<file path="config.mk">
export PLATFORM = ihp-sg13g2
export DESIGN_NAME = ic_dut_emulator
export DESIGN_NICKNAME = d
export VERILOG_FILES = /design/src/rtl/ic_emu_pkg.sv /design/src/rtl/ic_emu_gate.sv /design/src/rtl/ic_dut_emulator.sv
export SDC_FILE = /design/constraint.sdc
export NUM_CORES = 1
export LEC_CHECK = 0
export BUFFER_PORTS_ARGS = -buffer_cell sg13g2_buf_4
export CAP_MARGIN = 20
export CORE_MARGIN = 25
export CORE_UTILIZATION = 40
export DETAILED_ROUTE_END_ITERATION = 16
export PLACE_DENSITY = 0.65
export SLEW_MARGIN = 40
export SYNTH_ARGS = -nofsm -noshare
export SYNTH_HDL_FRONTEND = slang
export SYNTH_SLANG_ARGS = --single-unit
export TNS_END_PERCENT = 20
</file>
<file path="constraint.sdc">
create_clock -name clk -period 0.9 [get_ports clk]
set_input_delay 0.09 -clock clk [delete_from_list [all_inputs] [get_ports clk]]
set_output_delay 0.09 -clock clk [all_outputs]
set_load 0.005 [all_outputs]
</file>
<file path="src/rtl/ic_emu_pkg.sv">
// Shared encodings, config bundle and gate evaluation
// for the dual 4-input logic IC emulator.
package ic_emu_pkg;

    localparam logic [2:0] GATE_AND  = 3'b000;
    localparam logic [2:0] GATE_NAND = 3'b001;
    localparam logic [2:0] GATE_OR   = 3'b010;
    localparam logic [2:0] GATE_NOR  = 3'b011;
    localparam logic [2:0] GATE_XOR  = 3'b100;
    localparam logic [2:0] GATE_XNOR = 3'b101;

    localparam logic [1:0] FAULT_NONE = 2'b00;
    localparam logic [1:0] FAULT_SA0  = 2'b01;
    localparam logic [1:0] FAULT_SA1  = 2'b10;
    localparam logic [1:0] FAULT_INV  = 2'b11;

    typedef struct packed {
        logic [2:0] gate;
        logic [1:0] fault1;
        logic [1:0] fault2;
    } cfg_t;

    // Unused codes 11x fall through to AND.
    function automatic logic gate_eval(
        input logic [2:0] gate,
        input logic [3:0] vec
    );
        logic r;
        case (gate)
            GATE_NAND: r = ~&vec;
            GATE_OR:   r = |vec;
            GATE_NOR:  r = ~|vec;
            GATE_XOR:  r = ^vec;
            GATE_XNOR: r = ~^vec;
            default:   r = &vec;
        endcase
        return r;
    endfunction

    function automatic logic fault_apply(
        input logic [1:0] fault,
        input logic       x
    );
        logic r;
        case (fault)
            FAULT_SA0: r = 1'b0;
            FAULT_SA1: r = 1'b1;
            FAULT_INV: r = ~x;
            default:   r = x;
        endcase
        return r;
    endfunction

endpackage

</file>
<file path="src/rtl/ic_emu_gate.sv">
// One emulated gate: evaluation, fault injection, delay line,
// input-vector coverage and saturating output-toggle counter.
module ic_emu_gate
    import ic_emu_pkg::*;
#(
    parameter int DELAY_CYCLES = 4,
    parameter int CNT_W        = 8
) (
    input  logic             clk,
    input  logic             reset,
    input  logic [2:0]       gate,
    input  logic [1:0]       fault,
    input  logic [3:0]       vec,
    input  logic             cov_clear,
    output logic             op,
    output logic [15:0]      cov_mask,
    output logic             cov_full,
    output logic [CNT_W-1:0] toggles
);

    localparam logic [CNT_W-1:0] CNT_MAX = {CNT_W{1'b1}};
    localparam logic [CNT_W-1:0] CNT_ONE = {{(CNT_W-1){1'b0}}, 1'b1};

    logic                    stage_in;
    logic                    op_nxt;
    logic [DELAY_CYCLES-1:0] line;

    assign stage_in = fault_apply(fault, gate_eval(gate, vec));
    assign op       = line[DELAY_CYCLES-1];

    // line[0] holds the newest sample; op is the oldest stage.
    generate
        if (DELAY_CYCLES == 1) begin : g_d1
            assign op_nxt = stage_in;

            always_ff @(posedge clk) begin
                if (reset) begin
                    line <= '0;
                end else begin
                    line <= stage_in;
                end
            end
        end else begin : g_dn
            assign op_nxt = line[DELAY_CYCLES-2];

            always_ff @(posedge clk) begin
                if (reset) begin
                    line <= '0;
                end else begin
                    line <= {line[DELAY_CYCLES-2:0], stage_in};
                end
            end
        end
    endgenerate

    // Clear wins over the vector sampled in the same cycle.
    always_ff @(posedge clk) begin
        if (reset || cov_clear) begin
            cov_mask <= '0;
            cov_full <= 1'b0;
        end else begin
            cov_mask <= cov_mask | (16'd1 << vec);
            cov_full <= &cov_mask;
        end
    end

    always_ff @(posedge clk) begin
        if (reset || cov_clear) begin
            toggles <= '0;
        end else if (op_nxt != op && toggles != CNT_MAX) begin
            toggles <= toggles + CNT_ONE;
        end
    end

endmodule

</file>
<file path="src/rtl/ic_dut_emulator.sv">
// Dual same-type 4-input logic IC emulator: shared gate function,
// per-gate fault modes, config registers and pin mapping.
module ic_dut_emulator
    import ic_emu_pkg::*;
#(
    parameter int DELAY_CYCLES = 4,
    parameter int CNT_W        = 8
) (
    input  logic             clk,
    input  logic             reset,
    input  logic             A1,
    input  logic             B1,
    input  logic             C1,
    input  logic             D1,
    input  logic             A2,
    input  logic             B2,
    input  logic             C2,
    input  logic             D2,
    output logic             op1,
    output logic             op2,
    input  logic             cfg_load,
    input  logic [2:0]       cfg_gate,
    input  logic [1:0]       cfg_fault1,
    input  logic [1:0]       cfg_fault2,
    input  logic             cov_clear,
    output logic [15:0]      cov_mask1,
    output logic [15:0]      cov_mask2,
    output logic             cov_full1,
    output logic             cov_full2,
    output logic [CNT_W-1:0] toggles1,
    output logic [CNT_W-1:0] toggles2
);

    cfg_t cfg_q;

    always_ff @(posedge clk) begin
        if (reset) begin
            cfg_q <= '{GATE_AND, FAULT_NONE, FAULT_NONE};
        end else if (cfg_load) begin
            cfg_q <= '{cfg_gate, cfg_fault1, cfg_fault2};
        end
    end

    ic_emu_gate #(
        .DELAY_CYCLES(DELAY_CYCLES),
        .CNT_W       (CNT_W)
    ) u_gate1 (
        .clk      (clk),
        .reset    (reset),
        .gate     (cfg_q.gate),
        .fault    (cfg_q.fault1),
        .vec      ({D1, C1, B1, A1}),
        .cov_clear(cov_clear),
        .op       (op1),
        .cov_mask (cov_mask1),
        .cov_full (cov_full1),
        .toggles  (toggles1)
    );

    ic_emu_gate #(
        .DELAY_CYCLES(DELAY_CYCLES),
        .CNT_W       (CNT_W)
    ) u_gate2 (
        .clk      (clk),
        .reset    (reset),
        .gate     (cfg_q.gate),
        .fault    (cfg_q.fault2),
        .vec      ({D2, C2, B2, A2}),
        .cov_clear(cov_clear),
        .op       (op2),
        .cov_mask (cov_mask2),
        .cov_full (cov_full2),
        .toggles  (toggles2)
    );

endmodule

</file>
<file path="ihp-sg13g2_excerpts/config.mk">
# From ihp-sg13g2/config.mk (excerpt)
# A value set with ?= is a default, which the design's own settings replace.
export DONT_USE_CELLS += \
sg13g2_lgcp_1 \
sg13g2_sighold \
sg13g2_slgcp_1 \
sg13g2_dfrbp_2
export IO_PLACER_V ?= Metal2
export IO_PLACER_H ?= Metal3
export CORE_MARGIN ?= 17.5
export PLACE_DENSITY ?= 0.65
export MIN_ROUTING_LAYER    ?= Metal2
export MAX_ROUTING_LAYER    ?= Metal5
</file>
<file path="ihp-sg13g2_excerpts/tech.lef">
# From ihp-sg13g2/lef/sg13g2_tech.lef (excerpt)
LAYER Metal1
  TYPE ROUTING ;
  DIRECTION HORIZONTAL ;
  PITCH 0.42 ;
  WIDTH 0.16 ;
END Metal1
LAYER Metal2
  TYPE ROUTING ;
  DIRECTION VERTICAL ;
  PITCH 0.48 ;
  WIDTH 0.20 ;
END Metal2
LAYER Metal3
  TYPE ROUTING ;
  DIRECTION HORIZONTAL ;
  PITCH 0.42 ;
  WIDTH 0.20 ;
END Metal3
LAYER Metal4
  TYPE ROUTING ;
  DIRECTION VERTICAL ;
  PITCH 0.48 ;
  WIDTH 0.20 ;
END Metal4
LAYER Metal5
  TYPE ROUTING ;
  DIRECTION HORIZONTAL ;
  PITCH 0.42 ;
  WIDTH 0.20 ;
END Metal5
# From ihp-sg13g2/lef/sg13g2_stdcell.lef (excerpt)
SITE CoreSite
  CLASS CORE ;
  SIZE 0.48 BY 3.78 ;
END CoreSite
</file>
<file path="ihp-sg13g2_excerpts/setRC.tcl">
# From ihp-sg13g2/setRC.tcl (excerpt)
# kohm/um and pF/um, for estimates until the routed wires are extracted.
set_layer_rc -layer Metal2 -resistance 2.53519E-03 -capacitance 1.69121E-04
set_layer_rc -layer Metal3 -resistance 1.54329E-03 -capacitance 1.82832E-04
set_layer_rc -layer Metal4 -resistance 6.31424E-04 -capacitance 1.66454E-04
set_layer_rc -layer Metal5 -resistance 6.84051E-04 -capacitance 8.57431E-05
set_wire_rc -signal -resistance 2.07259E-03 -capacitance 1.73072E-04
set_wire_rc -clock -resistance 2.48603E-03 -capacitance 1.44812E-04
</file>
<file path="ihp-sg13g2_excerpts/cells.lib">
/* An excerpt, not the whole library; the values are those that the flow read. Cells: for some kinds
   of gate, the type with the most total area after synthesis of run 1. It also covers part of the
   worst setup path after layout of run 1. Some of that path's arcs have their delay table, in full.
   Everything else is left out. */
/* ihp-sg13g2/lib/sg13g2_stdcell_typ_1p20V_25C.lib */
library (sg13g2_stdcell_typ_1p20V_25C) {
  delay_model : table_lookup;
  capacitive_load_unit (1,pf);
  leakage_power_unit : "1pW";
  time_unit : "1ns";
  voltage_unit : "1V";
  nom_temperature : 25;
  nom_voltage : 1.2;
  operating_conditions (sg13g2_stdcell_typ_1p20V_25C) {
    process : 1;
    temperature : 25;
    voltage : 1.2;
  }
  lu_table_template (TIMING_DELAY_7x7ds1) {
    variable_1 : input_net_transition;
    variable_2 : total_output_net_capacitance;
  }
  cell (sg13g2_a21oi_1) {
    area : 9.072;
    cell_leakage_power : 114.477;
    pin (Y) {
      direction : "output";
      function : "!((A1*A2)+B1)";
    }
    pin (A1) {
      direction : "input";
      capacitance : 0.00301392;
    }
    pin (A2) {
      direction : "input";
      capacitance : 0.00304949;
    }
    pin (B1) {
      direction : "input";
      capacitance : 0.00287829;
    }
  }
  cell (sg13g2_buf_4) {
    area : 14.5152;
    pin (X) {
      direction : "output";
      function : "A";
      timing () {
        related_pin : "A";
        timing_sense : positive_unate;
        timing_type : combinational;
        cell_fall (TIMING_DELAY_7x7ds1) {
          index_1 ("0.0186, 0.0966, 0.174, 0.3294, 0.6408, 1.263, 2.5074");
          index_2 ("0.001, 0.0936, 0.156, 0.2592, 0.432, 0.72, 1.2");
          values ( \
            "0.0624446, 0.126646, 0.162059, 0.219971, 0.3164, 0.47678, 0.744084", \
            "0.0998451, 0.165055, 0.200625, 0.258456, 0.354944, 0.515315, 0.782426", \
            "0.124525, 0.191821, 0.227359, 0.285247, 0.381483, 0.541902, 0.809068", \
            "0.159644, 0.231784, 0.267445, 0.325087, 0.421314, 0.581694, 0.848629", \
            "0.206049, 0.287523, 0.324136, 0.381138, 0.476863, 0.636349, 0.903047", \
            "0.260422, 0.356317, 0.393672, 0.451581, 0.546171, 0.704788, 0.970741", \
            "0.316414, 0.433542, 0.476436, 0.536923, 0.632485, 0.792146, 1.05667" \
          );
        }
      }
    }
    pin (A) {
      direction : "input";
      capacitance : 0.00370215;
    }
  }
  cell (sg13g2_dfrbpq_1) {
    area : 48.9888;
    cell_leakage_power : 510.516;
    pin (Q) {
      direction : "output";
      function : "IQ";
      timing () {
        related_pin : "CLK";
        timing_sense : non_unate;
        timing_type : rising_edge;
        cell_rise (TIMING_DELAY_7x7ds1) {
          index_1 ("0.0186, 0.0966, 0.174, 0.3294, 0.6408, 1.263, 2.5074");
          index_2 ("0.001, 0.0234, 0.039, 0.0648, 0.108, 0.18, 0.3");
          values ( \
            "0.156312, 0.221556, 0.264872, 0.336742, 0.456284, 0.655461, 0.98727", \
            "0.193883, 0.259702, 0.303134, 0.374646, 0.494267, 0.693571, 1.02603", \
            "0.219552, 0.28525, 0.328671, 0.400172, 0.519756, 0.718981, 1.05283", \
            "0.258003, 0.323679, 0.367198, 0.438686, 0.558207, 0.75734, 1.0894", \
            "0.313349, 0.378983, 0.422406, 0.494019, 0.613563, 0.812697, 1.14462", \
            "0.389671, 0.455303, 0.498808, 0.570266, 0.689911, 0.889149, 1.22102", \
            "0.492522, 0.55849, 0.601935, 0.673454, 0.793027, 0.992345, 1.32417" \
          );
        }
      }
    }
    pin (CLK) {
      direction : "input";
      capacitance : 0.00276968;
    }
    pin (D) {
      direction : "input";
      capacitance : 0.00141962;
    }
    pin (RESET_B) {
      direction : "input";
      capacitance : 0.00508666;
    }
    ff (IQ,IQN) {
      clear : "RESET_B'";
      clocked_on : "CLK";
      next_state : "D";
    }
  }
  cell (sg13g2_nand2_1) {
    area : 7.2576;
    cell_leakage_power : 81.2456;
    pin (Y) {
      direction : "output";
      function : "!(A*B)";
    }
    pin (A) {
      direction : "input";
      capacitance : 0.00288593;
    }
    pin (B) {
      direction : "input";
      capacitance : 0.00297812;
    }
  }
  cell (sg13g2_nor2_1) {
    area : 7.2576;
    cell_leakage_power : 82.9235;
    pin (Y) {
      direction : "output";
      function : "!(A+B)";
    }
    pin (A) {
      direction : "input";
      capacitance : 0.00304068;
    }
    pin (B) {
      direction : "input";
      capacitance : 0.00291906;
    }
  }
  cell (sg13g2_nor3_2) {
    area : 16.3296;
    pin (Y) {
      direction : "output";
      function : "!(A+B+C)";
      timing () {
        related_pin : "A";
        timing_sense : negative_unate;
        timing_type : combinational;
        cell_fall (TIMING_DELAY_7x7ds1) {
          index_1 ("0.0186, 0.0966, 0.174, 0.3294, 0.6408, 1.263, 2.5074");
          index_2 ("0.001, 0.0468, 0.078, 0.1296, 0.216, 0.36, 0.6");
          values ( \
            "0.0262725, 0.0810748, 0.116136, 0.173623, 0.269644, 0.42869, 0.693746", \
            "0.0566135, 0.128272, 0.165481, 0.22373, 0.319471, 0.478643, 0.74375", \
            "0.0743555, 0.164919, 0.207855, 0.270521, 0.368586, 0.527861, 0.792652", \
            "0.0987933, 0.220839, 0.274707, 0.350323, 0.459083, 0.62431, 0.890151", \
            "0.131998, 0.302776, 0.376038, 0.474456, 0.609862, 0.800712, 1.08347", \
            "0.173993, 0.417637, 0.521407, 0.656807, 0.839378, 1.0822, 1.41932", \
            "0.224347, 0.56549, 0.717142, 0.913593, 1.16654, 1.502, 1.94158" \
          );
        }
      }
    }
    pin (A) {
      direction : "input";
      capacitance : 0.00575969;
    }
    pin (B) {
      direction : "input";
      capacitance : 0.0057518;
    }
    pin (C) {
      direction : "input";
      capacitance : 0.00557185;
    }
  }
  cell (sg13g2_xnor2_1) {
    area : 14.5152;
    cell_leakage_power : 194.767;
    pin (Y) {
      direction : "output";
      function : "!(A^B)";
    }
    pin (A) {
      direction : "input";
      capacitance : 0.00562179;
    }
    pin (B) {
      direction : "input";
      capacitance : 0.00508831;
    }
  }
}
</file>
# Cells and area after synthesis of run 1, for the excerpt's cell types
# synth_cells_by_type
cell,count,total_area_um2
dfrbpq_1,65,3184.3
nor2_1,56,406.4
a21oi_1,41,372.0
xnor2_1,13,188.7
nand2_1,14,101.6
nor3_2,1,16.3
buf_4,1,14.5
types not in the excerpt (20),110,1123.1
total,301,5406.9

# Cell delays on the worst setup path of the routed design of run 1
# With extracted wires. A load is pins plus wire; the timer also models wire resistance, so a delay can differ from the table's value at that load.
# layout_path_start
kind,register to register
launch_clock_arrival_ns,0.3290
# layout_arcs
cell,arc,edge_in_out,input_wire_delay_ns,in_slew_ns,load_pF,cell_delay_ns,out_arrival_ns
dfrbpq_1,CLK -> Q,rise -> rise,0.0000,0.0327,0.0075,0.1819,0.5110
nand3_1,C -> Y,rise -> fall,0.0001,0.0405,0.0044,0.0850,0.5960
buf_4,A -> X,fall -> fall,0.0000,0.0614,0.0140,0.0921,0.6881
nor3_2,B -> Y,fall -> rise,0.0001,0.0267,0.0140,0.1257,0.8139
buf_1,A -> X,rise -> rise,0.0000,0.1298,0.0085,0.1141,0.9281
nor3_2,A -> Y,rise -> fall,0.0001,0.0463,0.0114,0.0508,0.9790
xnor2_1,B -> Y,fall -> fall,0.0001,0.0629,0.0043,0.1037,1.0827
nor2_1,B -> Y,fall -> rise,0.0000,0.0473,0.0033,0.0579,1.1407
# layout_path_end
t_arrival_ns,1.1408
required_ns,1.1042
path_slack_ns,-0.0365

==> out/qor.csv, run 1 <==
stage,metric,value,unit
final_layout,fin cells,526,
power_and_ir_drop,peak supply drop,6.19,mV
clock_network,Clock transition at path regs,0.03,ns
power_and_ir_drop,pwr/cell area,834,nW/um2
synthesis,multiplexer share of the synthesized area,1.68,%
outcome,failing checks,"max-fanout violations, negative setup slack",
synthesis,area share of and/or/nand/nor cells after synthesis,25.0,%
detailed_routing,DRC viols,0,
final_layout,Area Overhead vs Synth,47.4,%
critical_path,Critical Path RT,1.10,ns
synthesis,top cell type's share of synthesized area,58.9,%
floorplanning,core area,13100,um2
detailed_routing,via count,2628,
synthesis,synthesized area,5410,um2
critical_path,"critical path, cell by cell","nand3_1, buf_4, nor3_2, buf_1, nor3_2, xnor2_1, nor2_1",
timing,hold slack,0.0694,ns
critical_path,kind of end point of the critical path,register,
timing,Setup-failing EPs final,10,
final_layout,fraction of layout cells with a size suffix above 1,21.7,%
detailed_routing,DRT Pass-1 Iters,4,
clock_network,Worst-Skew Late Latency,0.33,ns
outcome,outcome,"finished, violations left",
timing,Final Cycle Share,104,%
power_and_ir_drop,NetSw,0.00108,W
synthesis,sequential area share after synthesis,58.9,%
synthesis,most instantiated cells after synthesis,"65 x dfrbpq_1, 56 x nor2_1, 41 x a21oi_1",
critical_path,Worst EP arrival,1.14,ns
placed_design,port bufs,70,
detailed_routing,Routed Antenna Nets,0,
worst_hold_path,hold_sp,C1,
clock_network,clock tree buffer depth,2,
clock_network,CTS tree,done,
timing,Slew @ Worst Pin,0.213,ns
synthesis,Synth area leaders,"dfrbpq_1 59%, nor2_1 7.5%, a21oi_1 6.9%, xnor2_1 3.5%, nor2b_1 3.0%",
flow_run,max-cap violation count,0,
placed_design,GP Congestion,0.491,
timing,clock skew,0.00377,ns
critical_path,"Largest delay share family, worst path",simple AND/OR/NAND/NOR gates,
critical_path,critical path's most frequent cell,nor3_2,
power_and_ir_drop,share of power burned in registers,60.3,%
power_and_ir_drop,Clock Power Share,33.9,%
critical_path,Critical Path Start Type,register,
global_route,number of global-route vias before repair,2730,
floorplanning,die height,166,um
clock_network,TritonCTS buffer count,17,
timing,RSZ-0062 raised after global routing,true,
timing,Fmax achieved,1.07,GHz
detailed_routing,wire per inst,21.2,um
global_route,first-pass GRT wire length,17.7,mm
global_route,Overflow after GRT,0,
synthesis,"flops & latches, synth",65,
final_layout,Layout Nets,532,
timing,max-fanout violation count,1,
synthesis,post-synthesis xor/xnor area fraction,4.56,%
floorplanning,# IOs,71,
synthesis,"Distinct cells, synth",27,
worst_hold_path,HP Class,primary input to register,
power_and_ir_drop,switching share of total power,16.2,%
detailed_routing,final WL,11.1,mm
clock_network,CTS root buf,buf_4,
power_and_ir_drop,combinational fraction of design power,5.8,%
detailed_routing,drt first-iter violations,153,
final_layout,post-layout util,60.7,%
global_route,initial antenna violation count,0,
critical_path,critical path class,register to register,
floorplanning,Taps Inserted,0,
timing,Tmin final,0.937,ns
synthesis,Post-Syn Instances,301,
synthesis,largest area contributor in the netlist,dfrbpq_1,
clock_network,H-tree levels,4,
synthesis,"count leader, synth",dfrbpq_1,
power_and_ir_drop,leak pwr,369,nW
global_route,Total GRT Usage,5.64,%
timing,Final Hold Viols,0,
critical_path,CP Max Fanout,3,
clock_network,number of clock sinks,65,
synthesis,synth warn,1,
global_route,largest net degree at the start of global routing,17,
timing,relative slew slack,91.5,%
placed_design,DP Wirelength,8.62,mm
floorplanning,die footprint,27600,um2
placed_design,DP Cell Count,478,
timing,Final Max Tran Viols,0,
critical_path,Worst Setup SP,u_gate2.toggles[0]$_SDFFE_PP0P_,
synthesis,Main synth FF type,dfrbpq_1,
synthesis,main combinational cell family by area after synthesis,simple AND/OR/NAND/NOR gates,
final_layout,diode count,0,
timing,Setup WS post-layout,-0.0365,ns
floorplanning,# rows,30,
synthesis,syn_area_per_cell,18.0,um2
power_and_ir_drop,P_int,0.00557,W
critical_path,WP buf/inv,2,
detailed_routing,vias per cell,5.00,
critical_path,Crit Reg-Reg Startpoint,u_gate2.toggles[0]$_SDFFE_PP0P_,
critical_path,Worst path slowest cell,dfrbpq_1,
critical_path,max incr delay on CP,0.18,ns
synthesis,compound-gate portion of the synthesized area,7.48,%
floorplanning,die width,166,um
floorplanning,Starting Density,41.2,%
-- tightest hold or removal path: stages --
cell and delay [ns]:
buf_4 0.07, and2_1 0.10, a21oi_1 0.08, nor2_1 0.03
-- metal layers --
layer   up-vias  wire [um]  track usage (%)
Metal2     1148       6430             15.1
Metal5        -          0                0
Metal1     1442          -                -
Metal3       38       4470             8.20
Metal4        0        246                0
-- power by group through the flow --
stage | Sequential, W | Clock [W] | Combinational (W)
finish | 0.00401 | 0.00225 | 0.000387
global route | 0.00401 | 0.00246 | 0.000427
CTS | 0.00400 | 0.00230 | 0.000377
detailed placement | 0.00404 | 0 | 0.000346
global placement | 0.00404 | 0 | 0.000343
floorplan | 0.00404 | 0 | 0.000201
-- logic make-up (layout without fill, tap and decap cells) --
logic type,Yosys count,in the layout
flip-flops,65,65
buffers and inverters,15,176
multiplexers,5,5
XOR/XNOR,17,17
AO/OA/AOI/OAI,44,44
other,1,65
AND/OR/NAND/NOR,154,154
-- layout by cell type (no fill, tap or decap) --
cell type      count
nor3_2             6
nor2_1            55
dfrbpq_1          61
nor4_1             2
buf_8             17
xnor2_1           13
mux2_1             5
nor2_2             3
buf_1             47
nor2b_1           18
tiehi             65
nand3b_1           3
a221oi_1           1
inv_1             20
xor2_1             4
dlygate4sd3_1     11
and2_1             7
dfrbpq_2           4
buf_2              8
or2_1              6
nand3_1            9
nand2b_1           9
nand4_1            9
o21ai_1            2
nor3_1             8
nor4_2             3
buf_4             73
a21oi_1           41
and4_1             2
nand2_1           14
-- metrics by stage --
| stage | cell area (um2) | setup WS [ns] | power, W | setup TNS [ns] |
|---|---|---|---|---|
| 2_1_floorplan | 5870 | -0.0101 | 0.00424 | -0.0101 |
| 3_3_place_gp | 7190 | -0.0277 | 0.00438 | -0.0491 |
| 3_5_place_dp | 7190 | -0.0772 | 0.00439 | -0.142 |
| 4_1_cts | 7850 | -0.0185 | 0.00669 | -0.0590 |
| 5_1_grt | 7970 | -0.116 | 0.00689 | -1.28 |
| 6_report | 7970 | -0.0365 | 0.00664 | -0.159 |
-- sequential cells by signal, indices dropped and copies added (netlist names) --
name / flops
u_gate1.cov_mask: 16
u_gate2.cov_mask: 16
u_gate1.toggles: 8
u_gate2.toggles: 8
cfg_q: 7
u_gate1.line: 4
u_gate2.line: 4
u_gate1.cov_full: 1
u_gate2.cov_full: 1
-- final cells by class --
| class | count | area (um2) |
|---|---|---|
| clock buffers | 17 | 392 |
| clock inverters | 15 | 81.6 |
| fillers | 705 | 5150 |
| inverters | 5 | 27.2 |
| multi-input cells | 220 | 2140 |
| flip-flops and latches | 65 | 3190 |
| tie cells | 65 | 472 |
| repair buffers | 139 | 1660 |
-- path summary, 6_finish.rpt --
check / end / slack [ns] / cells after the start
worst max register to register: u_gate2.toggles[3]$_SDFFE_PP0P_ / -0.04 / 7
worst min register to register: u_gate1.line[1]$_SDFF_PP0_ / 0.26 / 1
worst max-delay path: u_gate2.toggles[3]$_SDFFE_PP0P_ / -0.04 / 7
worst min-delay path: u_gate1.cov_mask[12]$_SDFF_PP0_ / 0.07 / 4
-- timing repair --
action | 4_1_cts | 5_1_grt
pin swaps | 2 | 9
endpoints found under the setup margin | 10 | 22
gates resized for setup | 4 | 12
hold buffers | 11 | 0
setup buffers | 0 | 5
endpoints found under the hold margin | 7 | 0
Power figures use the tool's default switching activity.
==> run 2, diff against run 1 <==
CORE_UTILIZATION = 45   (was 40)
PLACE_DENSITY = 0.72   (was 0.65)
==> run 2 against run 1 <==
Compared with the run above: the run still ends with max-fanout violations, negative setup slack unresolved; first-iteration DRC count fell by 18%; register-to-register slack improved by 0.02 ns; final area rose by 0.77%; maximum frequency rose by 1.7%; global-route usage rose by 0.58 points; critical endpoint is now u_gate2.toggles[5]$_SDFFE_PP0P_; flip-flop and latch count did not move.
==> out/qor.csv, run 2 (synthesized netlist as in run 1, its figures left out) <==
stage,metric,value,unit,change
critical_path,CP Max Fanout,4,,+1
critical_path,critical path's most frequent cell,nand3_1,,
timing,max-fanout violation count,1,,unchanged
power_and_ir_drop,peak supply drop,17.6,mV,+180%
critical_path,max incr delay on CP,0.18,ns,about the same
critical_path,reg2reg setup slack,-0.02,ns,+0.02 ns
detailed_routing,Routed Antenna Nets,0,,unchanged
timing,clock skew,0.00324,ns,-0.000532 ns
critical_path,CP Depth,6,,-1
clock_network,number of clock sinks,65,,unchanged
final_layout,Layout Nets,538,,+1.1%
critical_path,Critical Path RT,1.09,ns,about the same
critical_path,Critical Path Start Type,register,,
final_layout,fraction of layout cells with a size suffix above 1,22.6,%,+0.88 points
critical_path,critical path class,register to register,,
placed_design,DP Wirelength,8.73,mm,+1.4%
detailed_routing,vias per cell,5.06,,+1.4%
final_layout,"commonest cells after routing, fill and taps aside","73 x buf_4, 65 x tiehi, 60 x dfrbpq_1",,
critical_path,R2R Path End,u_gate2.toggles[5]$_SDFFE_PP0P_,,
global_route,initial antenna violation count,0,,unchanged
critical_path,"critical path, cell by cell","nand3_1, buf_4, buf_1, nor3_2, nand3_1, a221oi_1",,
detailed_routing,drt first-iter violations,126,,-18%
final_layout,biggest regs,"u_gate1.cov_mask x16, u_gate2.cov_mask x16",,
outcome,failing checks,"max-fanout violations, negative setup slack",,
timing,Setup-failing EPs final,3,,-7
detailed_routing,final WL,11.4,mm,+2.0%
timing,Setup WS post-layout,-0.0204,ns,+0.0161 ns
clock_network,clock tree buffer depth,2,,unchanged
timing,Fmax achieved,1.09,GHz,+1.7%
final_layout,Area Overhead vs Synth,48.5,%,
clock_network,H-tree levels,4,,unchanged
flow_run,max-cap violation count,0,,unchanged
global_route,number of global-route vias before repair,2752,,+0.81%
critical_path,Setup crit end,u_gate2.toggles[5]$_SDFFE_PP0P_,,
floorplanning,die width,160,um,-4.0%
power_and_ir_drop,P_int,0.00558,W,+0.17%
clock_network,CTS tree,done,,
clock_network,TritonCTS buffer count,17,,unchanged
critical_path,Worst Setup SP,u_gate2.toggles[2]$_SDFFE_PP0P_,,
critical_path,kind of end point of the critical path,register,,
floorplanning,core area,11500,um2,-12%
power_and_ir_drop,Tot Pwr,0.00666,W,+0.16%
critical_path,Crit Reg-Reg Startpoint,u_gate2.toggles[2]$_SDFFE_PP0P_,,
critical_path,Worst EP arrival,1.12,ns,-0.02 ns
floorplanning,die footprint,25500,um2,-7.8%
critical_path,"Largest delay share family, worst path",simple AND/OR/NAND/NOR gates,,
clock_network,Worst-Skew Late Latency,0.33,ns,about the same
placed_design,Area after DPL,7220,um2,+0.40%
timing,Final Max Tran Viols,0,,unchanged
global_route,largest net degree at the start of global routing,17,,unchanged
clock_network,CTS root buf,buf_4,,
timing,Slew @ Worst Pin,0.220,ns,+0.00687 ns
outcome,outcome,"finished, violations left",,
power_and_ir_drop,switching share of total power,16.2,%,about the same
critical_path,Worst path slowest cell,dfrbpq_1,,
power_and_ir_drop,leak pwr,275,nW,-25%
timing,Final Cycle Share,102,%,-1.8 points
critical_path,Register-to-Register Path Depth,6,,-1
placed_design,port bufs,70,,unchanged
global_route,Total GRT Usage,6.22,%,+0.58 points
power_and_ir_drop,Clock Power Share,33.8,%,about the same
final_layout,"commonest non-fill, non-tap cell in the layout",buf_4,,
global_route,Overflow after GRT,0,,unchanged
floorplanning,# rows,28,,-6.7%
power_and_ir_drop,share of power burned in registers,60.2,%,about the same
timing,RSZ-0062 raised after global routing,true,,
timing,relative slew slack,91.2,%,-0.27 points
worst_hold_path,HP Class,primary input to register,,
final_layout,"Design Area, Final",8030,um2,+0.77%
detailed_routing,DRC viols,0,,unchanged
floorplanning,# IOs,71,,unchanged
power_and_ir_drop,combinational fraction of design power,6.0,%,+0.2 points
floorplanning,die height,160,um,-4.0%
critical_path,WP buf/inv,2,,unchanged
power_and_ir_drop,pwr/cell area,829,nW/um2,-0.61%
floorplanning,Starting Density,46.9,%,+5.7 points
timing,Tmin final,0.920,ns,-0.0161 ns
detailed_routing,wire per inst,21.4,um,+0.89%
final_layout,diode count,0,,unchanged
detailed_routing,via count,2694,,+2.5%
detailed_routing,DRT Pass-1 Iters,6,,+2
power_and_ir_drop,NetSw,0.00108,W,+0.11%
floorplanning,Taps Inserted,0,,unchanged
clock_network,Clock transition at path regs,0.03,ns,about the same
placed_design,GP Congestion,0.495,,+0.75%
timing,Final Hold Viols,0,,unchanged
global_route,first-pass GRT wire length,18.0,mm,+1.5%
run 2: worst register-to-register path: cells and delay by family, from the launching register on:
kind	cells	stage delay, ns
DFF	1	0.18
AOI/OAI and AO/OA	1	0.12
and+or+nand+nor	3	0.31
buffers and inverters	2	0.18
run 2: what timing repair did:
action | 4_1_cts | 5_1_grt
endpoints found under the setup margin | 4 | 22
hold endpoints to repair | 7 | 0
cloned | 0 | 0
setup buffers | 0 | 8
gates resized for setup | 4 | 15
hold buffers | 12 | 0
pin swaps | 3 | 12
run 2: area by class of cell:
type | instances | area (um2)
fillers | 539 | 3500
flip-flops and latches | 65 | 3190
multi-input cells | 220 | 2140
repair buffers | 145 | 1720
tie cells | 65 | 472
clock buffers | 17 | 392
clock inverters | 15 | 81.6
inverters | 5 | 27.2
run 2: worst min-delay path by stage:
| stage | start | endpoint | slack (ns) | cells after the start |
|---|---|---|---|---|
| 2_1_floorplan | cfg_gate[0] | cfg_q[4]$_SDFFE_PP0P_ | 0.19 | 2 |
| 3_3_place_gp | reset | cfg_q[1]$_SDFFE_PP0P_ | 0.23 | 2 |
| 3_5_place_dp | reset | cfg_q[1]$_SDFFE_PP0P_ | 0.23 | 2 |
| 4_1_cts | cfg_load | cfg_q[0]$_SDFFE_PP0P_ | 0.04 | 4 |
| 5_1_grt | cfg_load | cfg_q[0]$_SDFFE_PP0P_ | 0.06 | 4 |
| 6_report | cfg_load | cfg_q[0]$_SDFFE_PP0P_ | 0.05 | 4 |
run 2: routing by layer:
layer	routed length, um	vias to the layer above	GRT usage [%]	share of wire, %
Metal5	0	-	0	0
Metal4	187	0	0	1.6
Metal3	4470	36	8.95	39
Metal2	6710	1198	16.8	59
Metal1	-	1460	-	-
run 2: power by group through the flow:
stage / Clock, W / Combinational [W] / Sequential (W)
after floorplan: 0 / 0.000201 / 0.00404
after global placement: 0 / 0.000348 / 0.00404
after detailed placement: 0 / 0.000354 / 0.00404
after CTS: 0.00229 / 0.000387 / 0.00400
after global routing: 0.00242 / 0.000442 / 0.00401
final: 0.00225 / 0.000399 / 0.00400
run 2: through the flow:
stage / TNS [ns] / hold WS (ns) / util (%) / instances / worst slack [ns]
2_1_floorplan: -0.0101 / 0.192 / - / 365 / -0.0101
3_3_place_gp: -0.0209 / 0.229 / 62.6 / 480 / -0.0209
3_5_place_dp: -0.128 / 0.230 / 62.6 / 480 / -0.0602
4_1_cts: 0 / 0.0423 / 68.5 / 524 / 0.00311
5_1_grt: -0.809 / 0.0611 / 69.6 / 532 / -0.0852
6_report: -0.0250 / 0.0536 / 69.6 / 532 / -0.0204
